`src/rtl/alu_operand_latch.sv`:
```
// Operand-pairing stage ahead of the ALU units.
// Holds A and B tokens until both are present, then issues them together.
package pkg_en;
  localparam int WIDTH_DATA = 32;

  typedef struct packed {
    logic                  v;
    logic                  a;
    logic                  c;
    logic                  r;
    logic [WIDTH_DATA-1:0] d;
  } FTk_t;

  typedef struct packed {
    logic n;
  } BTk_t;
endpackage

module alu_operand_latch
  import pkg_en::*;
#(
  parameter int WIDTH_STALL = 8
) (
  input  logic                   clock,
  input  logic                   reset,
  input  FTk_t                   I_OperandA,
  input  FTk_t                   I_OperandB,
  output logic                   O_NackA,
  output logic                   O_NackB,
  output logic                   O_En,
  output FTk_t                   O_OperandA,
  output FTk_t                   O_OperandB,
  input  BTk_t                   I_BTk,
  output logic [WIDTH_STALL-1:0] O_StallCnt
);

  typedef enum logic [1:0] {
    EMPTY  = 2'd0,
    HOLD_A = 2'd1,
    HOLD_B = 2'd2,
    FULL   = 2'd3
  } state_t;

  state_t state;
  state_t nextState;
  FTk_t   regA;
  FTk_t   regB;

  logic release_;
  logic holdA;
  logic holdB;
  logic freeA;
  logic freeB;
  logic accA;
  logic accB;
  logic keepA;
  logic keepB;
  logic hasA;
  logic hasB;

  assign release_ = (state == FULL) && !I_BTk.n;
  assign holdA    = (state == HOLD_A) || (state == FULL);
  assign holdB    = (state == HOLD_B) || (state == FULL);
  assign freeA    = !holdA || release_;
  assign freeB    = !holdB || release_;

  // Sources are throttled for the whole reset period.
  assign O_NackA = !reset || !freeA;
  assign O_NackB = !reset || !freeB;

  assign accA  = I_OperandA.v && !O_NackA;
  assign accB  = I_OperandB.v && !O_NackB;
  assign keepA = holdA && !release_;
  assign keepB = holdB && !release_;
  assign hasA  = keepA || accA;
  assign hasB  = keepB || accB;

  always_comb begin
    nextState = EMPTY;
    unique case ({hasA, hasB})
      2'b11:   nextState = FULL;
      2'b10:   nextState = HOLD_A;
      2'b01:   nextState = HOLD_B;
      default: nextState = EMPTY;
    endcase
  end

  always_ff @(posedge clock) begin
    if (!reset) begin
      state      <= EMPTY;
      regA       <= '0;
      regB       <= '0;
      O_StallCnt <= '0;
    end else begin
      state <= nextState;
      if (accA) regA <= I_OperandA;
      if (accB) regB <= I_OperandB;
      if ((state == FULL) && I_BTk.n && (O_StallCnt != '1))
        O_StallCnt <= O_StallCnt + 1'b1;
    end
  end

  assign O_En = (state == FULL);

  always_comb begin
    O_OperandA   = regA;
    O_OperandA.v = O_En;
    O_OperandB   = regB;
    O_OperandB.v = O_En;
  end

endmodule

```
`config.mk`:
```
export PLATFORM = ihp-sg13g2
export DESIGN_NAME = alu_operand_latch
export DESIGN_NICKNAME = d
export VERILOG_FILES = /design/src/rtl/alu_operand_latch.sv
export SDC_FILE = /design/constraint.sdc
export NUM_CORES = 1
export LEC_CHECK = 0
export BUFFER_PORTS_ARGS = -buffer_cell sg13g2_buf_2
export CORE_MARGIN = 24
export CORE_UTILIZATION = 35
export CTS_CLUSTER_DIAMETER = 80
export DETAILED_ROUTE_END_ITERATION = 8
export PLACE_DENSITY = 0.62
export REMOVE_ABC_BUFFERS = 1
export SLEW_MARGIN = 5
export SYNTH_ARGS = -nofsm -noshare
export SYNTH_HDL_FRONTEND = slang
export SYNTH_SLANG_ARGS = --single-unit
```
`constraint.sdc`:
```
create_clock -name clock -period 2.5 [get_ports clock]
set_clock_uncertainty 0.2 [all_clocks]
set_input_delay 0.375 -clock clock [delete_from_list [all_inputs] [get_ports clock]]
set_output_delay 0.375 -clock clock [all_outputs]
set_load 0.05 [all_outputs]
```
---- Word-level counts from Yosys, hierarchy flattened ----
Index checks and enable logic that the tools add are counted.
cells by class
  eq/ne operators ......................... 7
  reductions and logical operators ........ 24
  mux-type cells .......................... 1
  add/sub/neg operators ................... 1
operators by type and width
  cell                 number
  $logic_not 1->1      9
  $add 8x1->8 const B  1
  $eq 2x2->1 const B   4
  $logic_or 1x1->1     8
  $ne 8x8->1 const B   1
  $logic_and 1x1->1    7
  $pmux 2 s3           1
  $eq 2x1->1 const B   2
word-level totals
  word-level logic and storage cells ...... 43
  output and inout port bits .............. 83
  flip-flop bits (word level) ............. 80

---- Longest topological paths before layout ----
Gate-level depths: netlist of run 1.
  word-level depth ........................ 11
  depth in mapped cells ................... 6
  gate-level depth less buffers ........... 4

---- Worst setup path before layout of run 1 ----
Ideal clock, no wire load.
  kind .................................... input to output
  start point ............................. in reset
  end point ............................... out O_NackA
  data arrival time ....................... 0.895 ns
  buffers on the path ..................... 2
  slack ................................... 1.030 ns
  stages .................................. 3
  required time ........................... 1.925 ns
  path through ............................ buf_1 -> buf_1 -> nand2_1
between the ends
  cells in the longest elaborated chain, start to end .. 2
ends and longest elaborated chain
  element           line  source
  start, declared   25    input logic reset,
  $logic_not 1->1   -
  $logic_or 1x1->1  68    assign O_NackA = !reset || !freeA;
  end, declared     28    output logic O_NackA,
Every way passes these cells.

---- Worst setup path in the final report of run 1 ----
  start point ............................. in reset
  end point ............................... out O_NackB
between the ends
  cells in the longest elaborated chain, start to end .. 2
ends and longest elaborated chain
  element           line  source
  $logic_not 1->1   -
  $logic_or 1x1->1  69    assign O_NackB = !reset || !freeB;
  end, declared     29    output logic O_NackB,
Every way passes these cells.

==> flow_summary.ini, run 1 <==
[hold_path]
min_to = state[0]$_SDFF_PN0_
whs_path_depth = 3
min_from = I_OperandA[35]
holdCritPathClass = input port to flip-flop

[clock_tree]
clock_latency_ns = 0.33
cts_tree = built
hold_buffers = 0
post-cts-setup-buffer-count = 0
clock_sinks = 80
path_clk_slew_ns = 0.03
cts_root_buf = buf_4
cts_buffer_depth = 2
h-tree-depth = 4
cts_resized = 0
numCtsBuffers = 17

[logic_synthesis]
netlist_instances = 294
yosysSeqAreaShare = 0.587
yosysWarningCount = 1
yosys.cell_count.top_type = dfrbpq_1
ys_types = 23
synth_area_per_cell_sq_um = 22.7
ys_ff_latch = 80
syn-cell-area_sq_um = 6680
yosys-top-cells-area = dfrbpq_1 59%, mux2_1 19%, and2_1 9.6%
synth_common_cells = 80 x dfrbpq_1, 71 x and2_1, 70 x mux2_1
netlist.area_leader.share = 0.587
synth_area_leader_cell = dfrbpq_1
yosys_most_used_dff = dfrbpq_1

[sta]
grt_setup_unrepaired = no
slew-limit-headroom = 0.831
slew_violations = 0
finalSetupViolations = 0
fmax_mhz = 626
fin_setup_tns_ns = 0
worst_pin_slew_ns = 0.425
hold_viol = 0
min_period_ns = 1.60
period_share = 0.639
fanout_violations = 1

[grt]
grt_start_max_net_pins = 17
grt.overflow.total = 0
antenna_found_initial = 0
grt_pass1_vias = 2849
track_usage = 0.0571
grt_pass1_wl_mm = 21.2

[detailed_routing]
drt_iter0_markers = 70
vias = 2624
first_pass_iters = 4
viasPerCell = 4.72
wl_per_cell_um = 26.8
drc_errors = 0
wl_mm = 14.9
antenna_left = 0

[die]
die_area_sq_um = 34600
n_tap_cell = 0
die_h_um = 186
fp.dieW_um = 186
pin_count = 158
rows = 35
start_util = 0.366
coreArea_sq_um = 18200

[place]
dp_cells = 535
place.gp.congestion = 0.526
io_buffers = 157
place_hpwl_mm = 12.4

[critical_path]
cp.arrival_ns = 1.02
reg2regPathDepth = 5
crit_type = input port to output pin
crit_path_max_incr_delay_ns = 0.18
worstPathRequired_ns = 1.92
cp_slowest_cell = buf_1
worstPathMaxFanout = 7
cp-start-kind = input port
ff2ff_setup_slack_ns = 0.97
rr_startpoint = state[1]$_SDFF_PN0_
reg2reg_to = O_OperandA[19]$_SDFFE_PN0P_
critPathCaptureType = output pin
crit_chain = buf_2 -> buf_1 -> buf_1 -> nand2_1 -> buf_2

[cells_and_area]
drive_gt1_frac = 0.322
instances_no_fill = 556
area_delta_synth_final_pct = 33.7
final_core_util = 0.490
nets = 633
insertedDiodeCount = 0

[status]
status = complete, but fails checks
violations = fanout limit

[power]
p_per_area_nw_per_um2 = 343
p_leak_nw = 631
peakVddDrop_uv = 3400

[job]
cap_violations = 0
[power breakdown]
| group | total, mW | internal (mW) | switching, mW |
|---|---|---|---|
| Clock | 0.808 | 0.482 | 0.326 |
| Sequential | 1.86 | 1.83 | 0.0264 |
| Combinational | 0.396 | 0.154 | 0.241 |
[worst max-delay path, delay by kind of cell]
kind / cells / cell delay [ns]
AND/OR/NAND/NOR: 1 / 0.08
buffers and inverters: 4 / 0.57
[layer usage]
layer	GRT usage	wire length, um
Metal5	0	0
Metal4	0	28
Metal3	0.0882	6260
Metal2	0.147	8590
[logic make-up after synthesis]
kind of cell / count (synthesis) / share of synthesized area
AND/OR/NAND/NOR: 101 / 0.135
flip-flops: 80 / 0.587
multiplexers: 70 / 0.190
buffers and inverters: 27 / 0.0644
AO/OA/AOI/OAI: 14 / 0.0198
XOR/XNOR: 1 / 0.00217
other: 1 / 0.00109
[area by class of cell]
| class | count | area [sq um] |
|---|---|---|
| fillers | 1091 | 9300 |
| flip-flops and latches | 80 | 3920 |
| multi-input cells | 186 | 2320 |
| repair buffers | 185 | 1670 |
| tie cells | 80 | 581 |
| clock buffers | 17 | 392 |
| inverters | 8 | 47.2 |
[cells in the final DEF (no fill, tap or decap), types with 4 or more instances in the layout]
cell           count
a21oi_1            7
and2_1            71
buf_1             21
buf_2            160
buf_8             16
dfrbpq_1          80
dlygate4sd3_1      4
inv_1              6
mux2_1            70
nand2_1            8
nand3_1            5
nor2_1             6
o21ai_1            6
tiehi             80
[sequential cells by signal, summed over array words and instances, names as in the netlist]
| name | flops |
|---|---|
| O_OperandB | 35 |
| state | 2 |
| O_OperandA | 35 |
| O_StallCnt | 8 |
[worst max path at each step]
stage                             start                           to  slack (ns)  cells after the start
global placement                  I_BTk   O_OperandA[5]$_SDFFE_PN0P_        0.75                      5
global route        state[1]$_SDFF_PN0_   O_OperandA[5]$_SDFFE_PN0P_        0.81                      5
finish                            reset                      O_NackB        0.90                      5
floorplan                         I_BTk   O_OperandA[0]$_SDFFE_PN0P_        0.22                      3
detailed placement                I_BTk  O_OperandA[25]$_SDFFE_PN0P_        0.73                      5
CTS                               reset                      O_NackA        0.89                      5
[metrics by stage]
step | cell area (sq um) | hold slack [ns] | setup WS [ns] | total power, mW
after floorplan | 6870 | 0.148 | 0.221 | 2.13
after global placement | 8470 | 0.127 | 0.746 | 2.27
after detailed placement | 8470 | 0.140 | 0.726 | 2.28
after CTS | 8860 | 0.00281 | 0.894 | 3.10
after global routing | 8930 | 0.00100 | 0.810 | 3.18
final | 8930 | 0.0316 | 0.904 | 3.06
(Power assumes the default switching activity.)
==> run 2, diff against run 1 <==
--- a/config.mk
+++ b/config.mk
@@ -5,12 +5,13 @@
 export SDC_FILE = /design/constraint.sdc
 export NUM_CORES = 1
 export LEC_CHECK = 0
+export ABC_AREA = 1
 export BUFFER_PORTS_ARGS = -buffer_cell sg13g2_buf_2
 export CORE_MARGIN = 24
 export CORE_UTILIZATION = 35
 export CTS_CLUSTER_DIAMETER = 80
 export DETAILED_ROUTE_END_ITERATION = 8
-export PLACE_DENSITY = 0.62
+export PLACE_DENSITY = 0.65
 export REMOVE_ABC_BUFFERS = 1
 export SLEW_MARGIN = 5
 export SYNTH_ARGS = -nofsm -noshare
==> constraint.sdc (replaced) <==
create_clock -name clock -period 1.4 [get_ports clock]
set_clock_uncertainty 0.2 [all_clocks]
set_input_delay 0.21 -clock clock [delete_from_list [all_inputs] [get_ports clock]]
set_output_delay 0.21 -clock clock [all_outputs]
set_load 0.05 [all_outputs]
==> run 2 against run 1 <==
The flow still finishes with violations (fanout limit). Total power increased by 82%. Global-route usage increased by 1.3 points. Synthesized cell count increased by 30%. Count of clock-buffer cells in the layout unchanged. Synthesized area decreased by 3.9%. Cell count increased by 31%. Sequential power increased by 79%. Routed wire length increased by 14%. Combinational power increased by 110%. Non-clock buffer count increased by 95. Largest power group unchanged.
==> flow_summary.ini, run 2 <==
[detailed_routing]
viasPerCell = 4.73
dr_wl_metal3_mm = 7.71
drt_iter0_markers = 146
drc_errors = 0
vias = 3454
antenna_left = 0
wl_per_cell_um = 23.3
first_pass_iters = 4
wl_metal2_mm = 9.10
wl_mm = 17.0
wl_metal4_um = 232

[logic_synthesis]
netlist_instances = 381
synth_common_cells = 86 x inv_1, 80 x dfrbpq_1, 76 x nand3_1
ys_ff_latch = 80
netlist.area_leader.share = 0.611
yosys_most_used_dff = dfrbpq_1
synth_comb_area_leader = simple AND/OR/NAND/NOR gates
synth_area_leader_cell = dfrbpq_1
muxShareOfSynthArea = 0
syn-cell-area_sq_um = 6420
ys_types = 20
synthSimpleGateAreaFrac = 0.143
synth-xor-area-share = 0.00679
yosysSeqAreaShare = 0.611
yosysWarningCount = 1
yosys-top-cells-area = dfrbpq_1 61%, nand3_1 11%, o21ai_1 9.9%
yosys.cell_count.top_type = inv_1
synth_area_per_cell_sq_um = 16.8
synth-compound-area-share = 0.115

[die]
start_util = 0.358
die_h_um = 183
fp.dieW_um = 183
rows = 35
pin_count = 158
die_area_sq_um = 33600
n_tap_cell = 0
coreArea_sq_um = 17900

[grt]
grt.overflow.total = 0
grtUsagemetal4 = 0.000669
grt.busiest_layer = Metal2
use_metal3 = 0.115
metal2_usage = 0.172
grt_pass1_wl_mm = 26.0
grt_start_max_net_pins = 17
track_usage = 0.0704
grt_pass1_vias = 3715
antenna_found_initial = 0

[critical_path]
cp.arrival_ns = 0.90
cp_slowest_cell = dfrbpq_1
crit_chain = inv_1 -> a21oi_1 -> nor2_1 -> inv_1 -> buf_4
crit_path_max_incr_delay_ns = 0.21
worstPathRequired_ns = 0.99
critPathCaptureType = output pin
cp-start-kind = flip-flop
crit_top_cell = inv_1
crit_type = flip-flop to output pin
worstPathMaxFanout = 3

[power]
p_leak_nw = 553
power_mw = 5.58
p_per_area_nw_per_um2 = 547
peakVddDrop_uv = 6750

[status]
status = complete, but fails checks
violations = fanout limit

[sta]
fanout_violations = 1
min_period_ns = 1.31
fmax_mhz = 762
hold_viol = 0
slew_violations = 0
period_share = 0.937
grt_setup_unrepaired = yes
worst_pin_slew_ns = 0.188
fin_setup_tns_ns = 0
setup_ws_ns = 0.0879
finalSetupViolations = 0
slew-limit-headroom = 0.925

[hold_path]
holdCritPathClass = input port to flip-flop

[place]
io_buffers = 157
place_hpwl_mm = 12.7
place.gp.congestion = 0.594
pre_cts_ws_ns = 0.0543
place_area_sq_um = 8540

[clock_tree]
cts_root_buf = buf_4
numCtsBuffers = 17
cts_buffer_depth = 2
h-tree-depth = 4
cts_tree = built
post-cts-setup-buffer-count = 0
clock_latency_ns = 0.33
path_clk_slew_ns = 0.03
clock_sinks = 80

[cells_and_area]
area_delta_synth_final_pct = 58.8
fill_cells = 1002
nets = 807
multi_input_area_sq_um = 1700
layout_commonest_cell = buf_2
drive_gt1_frac = 0.271
insertedDiodeCount = 0
seq_area_sq_um = 3920
final_area_sq_um = 10200
final_cell_mix = 167 x buf_2, 86 x inv_1, 80 x dfrbpq_1, 80 x tiehi, 76 x nand3_1

[job]
cap_violations = 0
[run 2: cell types whose count changed after synthesis, sizes merged, moves of 3 or more]
cell,previous run,this run
nand2,8,13
o21ai,6,70
a21oi,7,11
nand3,5,76
xnor2,0,3
mux2,70,0
and2,71,0
inv,8,86
or2,3,0
buf,19,27
[run 2: per-layer routing]
| metal | vias to the layer above | part of all wire |
|---|---|---|
| Metal1 | 1901 | - |
| Metal2 | 1519 | 0.53 |
| Metal3 | 34 | 0.45 |
| Metal4 | 0 | 0.014 |
| Metal5 | - | 0 |
[run 2: cell type report]
| type | count | share of cell area |
|---|---|---|
| Sequential cell | 80 | 0.385 |
| Clock buffer | 17 | 0.0385 |
| Timing Repair Buffer | 280 | 0.307 |
| Tie cell | 80 | 0.0570 |
| Multi-Input combinational cell | 187 | 0.167 |
| Inverter | 86 | 0.0459 |
[run 2: critical path, delay by kind of cell, from the launching register on]
family | cells | cell delay [ns]
flops | 1 | 0.21
simple gates | 1 | 0.06
compound gates | 1 | 0.09
buf+inv | 3 | 0.21
[run 2: where the power goes]
part | internal (mW) | total (mW) | switching, mW
clock | 0.860 | 1.44 | 0.579
combinational | 0.329 | 0.812 | 0.483
sequential | 3.27 | 3.33 | 0.0529
[run 2: repair_timing]
| action | 4_1_cts | 5_1_grt |
|---|---|---|
| endpoints found under the hold margin | 72 | 0 |
| hold buffers | 76 | 0 |
| gates resized for setup | 0 | 4 |
| setup endpoints to repair | 0 | 2 |
[run 2: kinds of logic (layout without fill, tap and decap cells)]
| group | after synthesis | after routing |
|---|---|---|
| compound gates | 81 | 81 |
| xor+xnor | 3 | 3 |
| buf+inv | 113 | 383 |
| flops | 80 | 80 |
| other cells | 1 | 80 |
| simple gates | 103 | 103 |
[run 2: worst paths after layout]
check	startpoint	to	slack (ns)	cells after the start
max	state[1]$_SDFF_PN0_	O_NackB	0.09	5
min	reset	O_OperandB[20]$_SDFFE_PN0P_	0.02	4
max reg2reg	state[0]$_SDFF_PN0_	O_OperandA[11]$_SDFFE_PN0P_	0.15	9
min reg2reg	O_OperandB[16]$_SDFFE_PN0P_	O_OperandB[16]$_SDFFE_PN0P_	0.09	2
[run 2: metrics by stage]
step                hold WS, ns  instances  utilization
detailed placement       0.0861        637        0.477
CTS                     0.00987        730        0.568
finish                   0.0185        730        0.569
floorplan                0.0959        433            -
global route             0.0352        730        0.569
global placement         0.0811        637        0.477
==> run 3, diff against run 2 <==
--- a/config.mk
+++ b/config.mk
@@ -7,11 +7,13 @@
 export LEC_CHECK = 0
 export ABC_AREA = 1
 export BUFFER_PORTS_ARGS = -buffer_cell sg13g2_buf_2
+export CELL_PAD_IN_SITES_DETAIL_PLACEMENT = 2
+export CELL_PAD_IN_SITES_GLOBAL_PLACEMENT = 2
 export CORE_MARGIN = 24
-export CORE_UTILIZATION = 35
+export CORE_UTILIZATION = 28
 export CTS_CLUSTER_DIAMETER = 80
 export DETAILED_ROUTE_END_ITERATION = 8
-export PLACE_DENSITY = 0.65
+export PLACE_DENSITY = 0.81
 export REMOVE_ABC_BUFFERS = 1
 export SLEW_MARGIN = 5
 export SYNTH_ARGS = -nofsm -noshare
==> run 3 against run 2 <==
Cell count shrank 1.2%. Register-to-register slack lost 0.03 ns. Sequential share of layout area shrank 0.97 points. Highest routed layer unchanged. Via count grew 3.7%. The flow still finishes with violations (fanout limit). Count of clock-buffer cells in the layout is the same. Total power grew 19%. Clock power grew 71%. Worst hold slack gained 0.010 ns. Core utilization shrank 10 points. Non-clock buffer count shrank 9. Sequential cell count is the same. Critical path depth is the same.
==> flow_summary.ini, run 3 (synthesis gave the netlist of run 2 again) <==
[status]
status = complete, but fails checks
violations = fanout limit

[detailed_routing]
drt_iter0_markers = 134
drc_errors = 0
antenna_left = 0
vias = 3581
wl_mm = 22.0
first_pass_iters = 4
viasPerCell = 4.97
wl_per_cell_um = 30.5

[critical_path]
cp_slowest_cell = dfrbpq_1
crit_type = flip-flop to output pin
ff2ff_setup_slack_ns = 0.12
cp-start-kind = flip-flop
cp_num_buf_inv = 3
worstPathMaxFanout = 3
crit_path_max_incr_delay_ns = 0.21
cp.arrival_ns = 0.92
crit_chain = inv_1 -> a21oi_1 -> nor2_1 -> inv_1 -> buf_4
critPathCaptureType = output pin
cp_top_family = buffers and inverters
crit_top_cell = inv_1
worstPathRequired_ns = 0.99

[clock_tree]
cts_root_buf = buf_8
cts_tree = built
numCtsBuffers = 17
cts_buffer_depth = 2
path_clk_slew_ns = 0.03
h-tree-depth = 4
clock_latency_ns = 0.29
clock_sinks = 80

[cells_and_area]
nets = 798
final_cell_mix = 166 x buf_2, 86 x inv_1, 80 x dfrbpq_1, 80 x tiehi, 76 x nand3_1
seq_area_sq_um = 3920
fill_cells = 1436
insertedDiodeCount = 0
drive_gt1_frac = 0.279
layout_commonest_cell = buf_2
area_delta_synth_final_pct = 62.9
multi_input_area_sq_um = 1710
instances_no_fill = 721

[grt]
track_usage = 0.0755
antenna_found_initial = 0
grt.overflow.total = 0
grt_start_max_net_pins = 17
grt_pass1_vias = 4069
grt_pass1_wl_mm = 32.1

[sta]
fin_setup_tns_ns = 0
slew_violations = 0
hold_viol = 0
fmax_mhz = 754
worst_pin_slew_ns = 0.189
finalSetupViolations = 0
slew-limit-headroom = 0.925
fanout_violations = 1
period_share = 0.947
min_period_ns = 1.33

[place]
place.gp.congestion = 0.568
place_hpwl_mm = 15.5
dp_cells = 631
io_buffers = 157

[die]
n_tap_cell = 0
fp.dieW_um = 199
pin_count = 158
rows = 39
start_util = 0.288
coreArea_sq_um = 22300
die_h_um = 199
die_area_sq_um = 39800

[power]
p_leak_nw = 808
p_per_area_nw_per_um2 = 635
power_mw = 6.63
peakVddDrop_uv = 6130

[hold_path]
holdCritPathClass = input port to flip-flop

[job]
cap_violations = 0
==> run 3: cell types whose count changed in the layout (fill, tap and decap cells not counted), sizes merged <==
cell	delta
buf	-6
dlygate4sd2	-1
dlygate4sd3	-2
==> run 3: metal layers <==
metal | vias up | track usage | wire, um
Metal1 | 1888 | - | -
Metal2 | 1661 | 0.203 | 13100
Metal3 | 32 | 0.108 | 8660
Metal4 | 0 | 0.00213 | 251
Metal5 | - | 0 | 0
==> run 3: through the flow <==
stage                     utilization  worst slack [ns]  cell area [sq um]  hold slack [ns]
final                           0.469            0.0736              10500           0.0285
after global routing            0.469           -0.0101              10500           0.0212
after CTS                       0.468            0.0511              10400           0.0148
after detailed placement        0.381           -0.0515               8480           0.0847
after global placement          0.381            0.0513               8480           0.0798
after floorplan                     -            -0.544               6660           0.0959
==> run 3: area by class of cell <==
cell class                 count  share of cell area
sequential                    80               0.375
inverter                      86              0.0448
timing repair buffer         271               0.290
clock buffer                  17              0.0717
tie                           80              0.0555
multi-input combinational    187               0.163
==> run 3: path summary, 6_finish.rpt <==
path / startpoint / cells past startpoint / endpoint
hold reg to reg: O_OperandA[34]$_SDFFE_PN0P_ / 2 / O_OperandA[34]$_SDFFE_PN0P_
hold / removal: reset / 4 / O_OperandA[22]$_SDFFE_PN0P_
setup / recovery: state[0]$_SDFF_PN0_ / 5 / O_NackA
setup reg to reg: state[0]$_SDFF_PN0_ / 8 / O_OperandA[30]$_SDFFE_PN0P_
==> run 3: worst register-to-register path, stage delays in order, from the launching register on <==
cell	delay [ns]
dfrbpq_1	0.21
inv_1	0.05
a21oi_1	0.09
nor2_1	0.07
nand2_1	0.08
buf_2	0.14
buf_1	0.15
nand3_1	0.11
o21ai_1	0.05
==> run 3: timing repair <==
| action | 4_1_cts | 5_1_grt |
|---|---|---|
| setup buffers | 0 | 0 |
| hold buffers | 73 | 0 |
| resized for setup | 0 | 9 |
| endpoints found under the setup margin | 0 | 46 |
| endpoints found under the hold margin | 72 | 0 |
==> run 3: power breakdown <==
group | switching [mW] | internal [mW]
combinational | 0.518 | 0.320
sequential | 0.0581 | 3.28
clock | 0.751 | 1.71
